===== src/rtl/fetch_pkg.sv =====
// Shared types and constants for the instruction fetch sequencer.
package fetch_pkg;

   typedef enum logic {
      FETCH  = 1'b0,
      SQUASH = 1'b1
   } fetch_state_t;

   localparam logic [31:0] DEFAULT_RESET_VECTOR = 32'h0000_1000;
   localparam logic [31:0] DEFAULT_EXC_VECTOR   = 32'h0000_2000;
   localparam logic [31:0] NOP_INSTR            = 32'h0000_0000;

endpackage


===== src/rtl/fetch_skid_buffer.sv =====
// One-entry pc+instruction holding register used when decode stalls on a returning fetch.
module fetch_skid_buffer
   import fetch_pkg::*;
#(
   parameter int unsigned ADDRESS_SIZE = 32
) (
   input  logic                    clk,
   input  logic                    reset,
   input  logic                    load,
   input  logic                    unload,
   input  logic                    clear,
   input  logic [ADDRESS_SIZE-1:0] load_pc,
   input  logic [31:0]             load_instr,
   output logic                    full,
   output logic [ADDRESS_SIZE-1:0] pc,
   output logic [31:0]             instr
);

   always_ff @(posedge clk) begin
      if (reset) begin
         full  <= 1'b0;
         pc    <= '0;
         instr <= NOP_INSTR;
      end else begin
         if (clear) begin
            full <= 1'b0;
         end else if (load) begin
            full  <= 1'b1;
            pc    <= load_pc;
            instr <= load_instr;
         end else if (unload) begin
            full <= 1'b0;
         end
      end
   end

endmodule


===== src/rtl/fetch_sequencer.sv =====
// Owns the architectural PC, drives the imem req/ack handshake and presents fetched
// instructions to decode, squashing outstanding work on branch or exception redirects.
module fetch_sequencer
   import fetch_pkg::*;
#(
   parameter int unsigned            ADDRESS_SIZE     = 32,
   parameter int unsigned            INSTRUCTION_SIZE = 4,
   parameter logic [ADDRESS_SIZE-1:0] RESET_VECTOR    = DEFAULT_RESET_VECTOR,
   parameter logic [ADDRESS_SIZE-1:0] EXC_VECTOR      = DEFAULT_EXC_VECTOR
) (
   input  logic                    clk,
   input  logic                    reset,
   output logic                    imem_req,
   output logic [ADDRESS_SIZE-1:0] imem_addr,
   input  logic                    imem_ack,
   input  logic [31:0]             imem_data,
   input  logic                    redirect_valid,
   input  logic [ADDRESS_SIZE-1:0] redirect_pc,
   input  logic                    exc_valid,
   input  logic                    stall,
   output logic                    if_valid,
   output logic [ADDRESS_SIZE-1:0] if_pc,
   output logic [31:0]             if_instr,
   output logic                    flush
);

   fetch_state_t state_q, state_d;
   logic [ADDRESS_SIZE-1:0] pc_q, pc_d;
   logic [ADDRESS_SIZE-1:0] addr_q;
   logic                    pending_q;
   logic                    if_valid_d;
   logic [ADDRESS_SIZE-1:0] if_pc_d;
   logic [31:0]             if_instr_d;
   logic                    flush_d;

   logic                    skid_load, skid_unload, skid_clear, skid_full;
   logic [ADDRESS_SIZE-1:0] skid_pc;
   logic [31:0]             skid_instr;

   logic                    redirect_any;
   logic [ADDRESS_SIZE-1:0] target;
   logic                    xfer;
   logic                    waiting;

   assign redirect_any = exc_valid || redirect_valid;
   assign target       = exc_valid ? EXC_VECTOR
                                   : (redirect_pc & ~ADDRESS_SIZE'(3));

   // An outstanding request keeps its captured address even after pc has been redirected.
   assign imem_req  = !reset && (pending_q || (state_q == FETCH && !skid_full));
   assign imem_addr = pending_q ? addr_q : pc_q;
   assign xfer      = imem_req && imem_ack;
   assign waiting   = imem_req && !imem_ack;

   fetch_skid_buffer #(
      .ADDRESS_SIZE (ADDRESS_SIZE)
   ) u_skid (
      .clk        (clk),
      .reset      (reset),
      .load       (skid_load),
      .unload     (skid_unload),
      .clear      (skid_clear),
      .load_pc    (pc_q),
      .load_instr (imem_data),
      .full       (skid_full),
      .pc         (skid_pc),
      .instr      (skid_instr)
   );

   always_comb begin
      state_d     = state_q;
      pc_d        = pc_q;
      if_valid_d  = if_valid;
      if_pc_d     = if_pc;
      if_instr_d  = if_instr;
      flush_d     = 1'b0;
      skid_load   = 1'b0;
      skid_unload = 1'b0;
      skid_clear  = 1'b0;

      if (redirect_any) begin
         pc_d       = target;
         if_valid_d = 1'b0;
         skid_clear = 1'b1;
         flush_d    = 1'b1;
         state_d    = waiting ? SQUASH : FETCH;
      end else if (state_q == SQUASH) begin
         if (xfer) begin
            state_d = FETCH;
         end
      end else begin
         if (xfer) begin
            pc_d = pc_q + ADDRESS_SIZE'(INSTRUCTION_SIZE);
            if (!if_valid || !stall) begin
               if_valid_d = 1'b1;
               if_pc_d    = pc_q;
               if_instr_d = imem_data;
            end else begin
               skid_load = 1'b1;
            end
         end else if (if_valid && !stall) begin
            if (skid_full) begin
               if_pc_d     = skid_pc;
               if_instr_d  = skid_instr;
               skid_unload = 1'b1;
            end else begin
               if_valid_d = 1'b0;
            end
         end
      end
   end

   always_ff @(posedge clk) begin
      if (reset) begin
         state_q   <= FETCH;
         pc_q      <= RESET_VECTOR;
         pending_q <= 1'b0;
         addr_q    <= '0;
         if_valid  <= 1'b0;
         if_pc     <= '0;
         if_instr  <= NOP_INSTR;
         flush     <= 1'b0;
      end else begin
         state_q   <= state_d;
         pc_q      <= pc_d;
         pending_q <= waiting;
         if (waiting) begin
            addr_q <= imem_addr;
         end
         if_valid  <= if_valid_d;
         if_pc     <= if_pc_d;
         if_instr  <= if_instr_d;
         flush     <= flush_d;
      end
   end

endmodule


===== config.mk =====
export PLATFORM = ihp-sg13g2
export DESIGN_NAME = fetch_sequencer
export DESIGN_NICKNAME = d
export VERILOG_FILES = /design/src/rtl/fetch_pkg.sv /design/src/rtl/fetch_skid_buffer.sv /design/src/rtl/fetch_sequencer.sv
export SDC_FILE = /design/constraint.sdc
export NUM_CORES = 1
export LEC_CHECK = 0
export BUFFER_PORTS_ARGS = -buffer_cell sg13g2_buf_4
export CAP_MARGIN = 15
export CORE_UTILIZATION = 30
export CTS_CLUSTER_DIAMETER = 80
export DETAILED_ROUTE_END_ITERATION = 16
export PLACE_DENSITY_LB_ADDON = 0.05
export SYNTH_ARGS = -nofsm -noshare
export SYNTH_HDL_FRONTEND = slang
export SYNTH_SLANG_ARGS = --single-unit

===== constraint.sdc =====
create_clock -name clk -period 2.58 [get_ports clk]
set_input_delay 0.258 -clock clk [delete_from_list [all_inputs] [get_ports clk]]
set_output_delay 0.258 -clock clk [all_outputs]
set_load 0.02 [all_outputs]

==> results.toml, run 1 <==
[power]
leakage_nw = 2480
power_frac_comb_pct = 6.1
total_power_mw = 7.34
clkPwrFrac_pct = 38.1
p_int_mw = 6.11
swShare_pct = 16.7
max-vdd-ir-drop_mv = 4.91
switching_power_mw = 1.23
p_per_area_mw_per_mm2 = 313
seq_power_share_pct = 55.9

[setup_path]
path_max_fanout = 7
crit_required_ns = 2.32
cp_data_arrival_time_ns = 1.62
critPathKind = "reg -> out"
cp_slowest_cell = "dfrbpq_1"
start_kind = "flop"
slowest_delay_ns = 0.25
crit_top_cell = "buf_1"
crit_path_cell_trace = "buf_1 > buf_1 > buf_1 > mux2_1 > buf_4"
cp-end-kind = "primary output"

[global_route]
grt_pass1_vias = 8970
grt_util_all_layers_pct = 6.97
grt_antenna_before_repair = 0
grt_pass1_wl_um = 64400
overflow = 0
grt_start_max_net_pins = 17

[cts]
htreeDepth = 5
cts.sinks = 191
cts_resized = 0
cts_tree = "built"
cts_root_buffer = "buf_8"
clkTransAtPathRegs_ns = 0.03
cts_max_path_buffers = 3
cts_setup_buffers = 0
clk_latency_ns = 0.38
hold_buffers = 0
cts_buffers = 49

[routing]
drt-pass1-iter-count = 4
drc = 0
vias = 8547
wl_metal2_um = 21200
first_iter_violations = 333
via_per_inst = 5.53
post_drt_wl_per_cell_um = 27.9
final_antenna_net_count = 0
wl_metal4_um = 550
routed_wl_um = 43100
wl_metal3_um = 21300

[synthesis]
ys_seq_area_share_pct = 50.0
ys_ff_latch = 191
synth_cells = 1132
yosys_warnings = 1
avgSynthCellArea_um2 = 16.5
synth_cell_type_count = 39
synthFlopType = "dfrbpq_1"
syn_area_mm2 = 0.0187

[sta]
slew_headroom_pct = 77.6
holdWs_ns = 0.0506
tightest_slew_ns = 0.562
tns_ns = 0
drv_fanout = 1
period_minus_slack_ns = 1.88
fin_ws_ns = 0.697
max_freq_mhz = 531
skew_ns = 0.00628
rsz0062_at_grt = "no"
fin_crit_sh_pct = 73.0
setup_viol_count_final = 0
hold_viol = 0
slew_viol_final = 0

[run_status]
violations = "max-fanout violations"
outcome = "finished, violations left"

[finish]
diodes = 0
syn2layout_area_growth_pct = 25.3
fill_cells = 3947
layout.nets = 1617
finish.utilization_pct = 38.3
drive_gt1_share_pct = 15.0

[floorplanning]
dieArea_mm2 = 0.0811
core_area_mm2 = 0.0613
dieWidth_um = 285
die_h_um = 285
num_tap_cells = 0
num_rows = 65
pin_count = 169
start_util_pct = 30.5

[place]
dp_hpwl_um = 33500
place_ws_ns = 0.636
portBuffers = 164
gp_congestion = 0.497

[worst_hold_path]
hp-class = "in -> reg"

[job]
cap_violations = 0
[worst max-delay path, delay by kind of cell (launching register included)]
family,cells,cell delay [ns]
mux,1,0.23
buf+inv,4,0.77
flops,1,0.25
[power groups by stage]
| stage | Sequential, mW | Clock [mW] | Combinational, mW |
|---|---|---|---|
| finish | 4.10 | 2.80 | 0.447 |
| global route | 4.10 | 3.00 | 0.497 |
| CTS | 4.10 | 2.86 | 0.454 |
| detailed placement | 4.14 | 0 | 0.452 |
| global placement | 4.14 | 0 | 0.454 |
| floorplan | 4.14 | 0 | 0.268 |
[registers in the layout (all words and copies together) (netlist names)]
name          flops
pc_q             30
u_skid.pc        30
u_skid.instr     32
if_valid          1
u_skid.full       1
state_q           1
pending_q         1
flush             1
if_pc            30
if_instr         32
addr_q           32
[layer usage]
metal / GRT usage (%) / part of all wire [%] / vias up
Metal2: 15.7 / 49 / 3846
Metal1: - / - / 4608
Metal4: 0 / 1.3 / 5
Metal3: 12.4 / 49 / 88
Metal5: 0 / 0.039 / -
[cells by family (layout without fill, tap and decap cells)]
logic type      count (synthesis)  after routing  share of synthesized area [%]
other cells                     2            193                         0.0775
xor+xnor                        3              3                          0.232
mux                            87             87                           8.45
compound gates                194            194                           10.0
buf+inv                       127            350                           8.10
simple gates                  528            528                           23.2
flops                         191            191                           50.0
[layout make-up]
type                            count  area, µm²  area share (%)
Sequential cell                   191       9360            39.9
Multi-Input combinational cell    812       7840            33.4
Timing Repair Buffer              286       3280            14.0
Clock buffer                       49       1500            6.41
Tie cell                          193       1400            5.97
Inverter                           14       76.2           0.325
Clock inverter                      1       5.44          0.0232
[final timing paths]
path                     start               to  slack [ns]  cells past startpoint
setup / recovery     pending_q    imem_addr[25]        0.70                      5
hold / removal    imem_data[2]  u_skid.instr[2]        0.05                      3
setup reg to reg     pending_q     if_instr[29]        0.71                      8
hold reg to reg      addr_q[1]        addr_q[1]        0.27                      1
[placed cells by master (no fill, tap or decap), types with 3 or more instances in the layout]
cell      instances
and4_2            3
o21ai_1          67
mux2_1           85
a21oi_1          96
xnor2_1           3
a221oi_1         13
or2_1             4
and3_1            4
inv_1            15
buf_16           16
and4_1            6
nand3_1          12
nand2_1         190
nor3_1           81
dfrbpq_1        191
buf_2             8
buf_4           164
a21o_1            8
buf_1           114
buf_8            33
nor2_1          144
nor2b_1           6
tiehi           191
nor4_1            9
nand4_1           9
and2_1           17
a22oi_1          10
nand2b_1         32
[cells in the mapped netlist (all sizes together) (2+ instances only)]
library cell / instances / share of area [%]
and3: 4 / 0.27
mux2: 87 / 8.4
or4: 2 / 0.15
nand4: 9 / 0.52
or2: 4 / 0.19
dfrbpq: 191 / 50
and2: 17 / 0.82
a22oi: 10 / 0.58
a221oi: 13 / 1.0
nor3: 82 / 4.0
nor2: 145 / 5.6
inv: 14 / 0.41
a21o: 8 / 0.54
nand2: 192 / 7.5
or3: 2 / 0.14
nand2b: 33 / 1.6
nand3: 12 / 0.58
buf: 112 / 7.6
nor2b: 6 / 0.29
xnor2: 3 / 0.23
and4: 9 / 0.73
a21oi: 96 / 4.6
o21ai: 67 / 3.2
nor4: 10 / 0.64
[through the flow]
step	std cells	instance area, µm²
3_5_place_dp	1496	22000
2_1_floorplan	1323	20100
4_1_cts	1546	23500
6_report	1546	23500
3_3_place_gp	1496	22000
5_1_grt	1546	23500
No activity file was read; power rests on OpenSTA's default activity.
==> run 2, diff against run 1 <==
==> constraint.sdc (replaced) <==
create_clock -name clk -period 1.95 [get_ports clk]
set_input_delay 0.195 -clock clk [delete_from_list [all_inputs] [get_ports clk]]
set_output_delay 0.195 -clock clk [all_outputs]
set_load 0.02 [all_outputs]
==> results.toml, run 2 (same netlist as run 1, synthesis figures left out) <==
[run_status]
outcome = "finished, violations left"
violations = "max-fanout violations"

[finish]
top_regs = "addr_q: 32 flops, if_instr: 32 flops, u_skid.instr: 32 flops"
diodes = 0
final_cell_mix = "191 x dfrbpq_1, 191 x tiehi, 190 x nand2_1"
drive_gt1_share_pct = 14.5
syn2layout_area_growth_pct = 29.9
fill_cells = 3903
layout.nets = 1677

[cts]
clk_latency_ns = 0.38
clkTransAtPathRegs_ns = 0.03
cts_root_buffer = "buf_8"
cts.sinks = 191
cts_max_path_buffers = 3
cts_tree = "built"
htreeDepth = 5
cts_setup_buffers = 0
cts_buffers = 49

[global_route]
grt_pass1_vias = 9432
grt_util_all_layers_pct = 7.03
grt_antenna_before_repair = 0
grt_pass1_wl_um = 65300
overflow = 0
grt_start_max_net_pins = 17

[sta]
hold_viol = 0
fin_ws_ns = 0.140
slew_viol_final = 0
tightest_slew_ns = 0.403
max_freq_mhz = 552
rsz0062_at_grt = "no"
skew_ns = 0.00602
fin_crit_sh_pct = 92.8
setup_viol_count_final = 0
drv_fanout = 1
tns_ns = 0
period_minus_slack_ns = 1.81
slew_headroom_pct = 83.9

[setup_path]
cp_data_arrival_time_ns = 1.62
crit_required_ns = 1.75
start_kind = "flop"
path_max_fanout = 7
critPathKind = "reg -> out"
cp-end-kind = "primary output"

[routing]
first_iter_violations = 337
drt-pass1-iter-count = 5
vias = 8720
final_antenna_net_count = 0
routed_wl_um = 43100
drc = 0
post_drt_wl_per_cell_um = 26.8
via_per_inst = 5.43

[floorplanning]
die_h_um = 285
dieWidth_um = 285
pin_count = 169
core_area_mm2 = 0.0613
num_tap_cells = 0
num_rows = 65
dieArea_mm2 = 0.0811
start_util_pct = 30.5

[power]
total_power_mw = 9.76
leakage_nw = 2440
p_per_area_mw_per_mm2 = 401
max-vdd-ir-drop_mv = 10.0

[place]
dp_hpwl_um = 33700
gp_congestion = 0.499
place_ws_ns = 0.293
portBuffers = 164

[job]
cap_violations = 0

[worst_hold_path]
hp-class = "in -> reg"
[run 2: cell count changes in the layout (fill, tap and decap cells not counted), sizes merged]
cell,before,now
dlygate4sd3,0,46
buf,335,349
[run 2: layer usage]
| metal | track usage [%] | wire length [µm] | vias to the layer above |
|---|---|---|---|
| Metal4 | 0.0317 | 579 | 0 |
| Metal3 | 12.9 | 21500 | 82 |
| Metal5 | 0 | 0 | - |
| Metal1 | - | - | 4733 |
| Metal2 | 15.3 | 21100 | 3905 |
[run 2: per-stage QoR]
step | std cells | hold WS, ns | cell area, µm² | utilization, %
floorplan | 1323 | 0.253 | 20100 | -
global placement | 1509 | 0.264 | 22100 | 36.0
detailed placement | 1510 | 0.265 | 22100 | 36.0
CTS | 1603 | 0.00140 | 24300 | 39.6
global route | 1606 | 0.00499 | 24300 | 39.7
finish | 1606 | 0.0328 | 24300 | 39.7
[run 2: worst max-delay path, stage by stage, from the launching register on]
cell and delay (ns):
dfrbpq_1 0.18, buf_1 0.20, buf_2 0.18, buf_1 0.17, buf_2 0.19, mux2_1 0.22, buf_4 0.10
[run 2: timing repair]
action,4_1_cts,5_1_grt
hold endpoints to repair,42,3
resized for setup,1,2
endpoints found under the setup margin,7,8
hold buffers,43,3
pin swaps,0,0
[run 2: power breakdown]
group          switching, mW  internal [mW]
Clock                   1.24           2.44
Sequential            0.0377           5.39
Combinational          0.340          0.314
[run 2: worst paths after layout]
| check | start | end | slack (ns) | cells after the start |
|---|---|---|---|---|
| hold / removal | redirect_pc[19] | pc_q[19] | 0.03 | 3 |
| hold reg to reg | addr_q[1] | addr_q[1] | 0.27 | 1 |
| setup / recovery | pending_q | imem_addr[11] | 0.14 | 6 |
| setup reg to reg | u_skid.full | u_skid.instr[19] | 0.23 | 9 |
[run 2: final cells by class]
cell class,count,area [µm²],area share (%)
tie cells,193,1400,5.76
flip-flops and latches,191,9360,38.5
clock inverters,1,5.44,0.0224
clock buffers,49,1500,6.18
multi-input cells,812,7840,32.2
inverters,14,76.2,0.313
repair buffers,346,4140,17.0
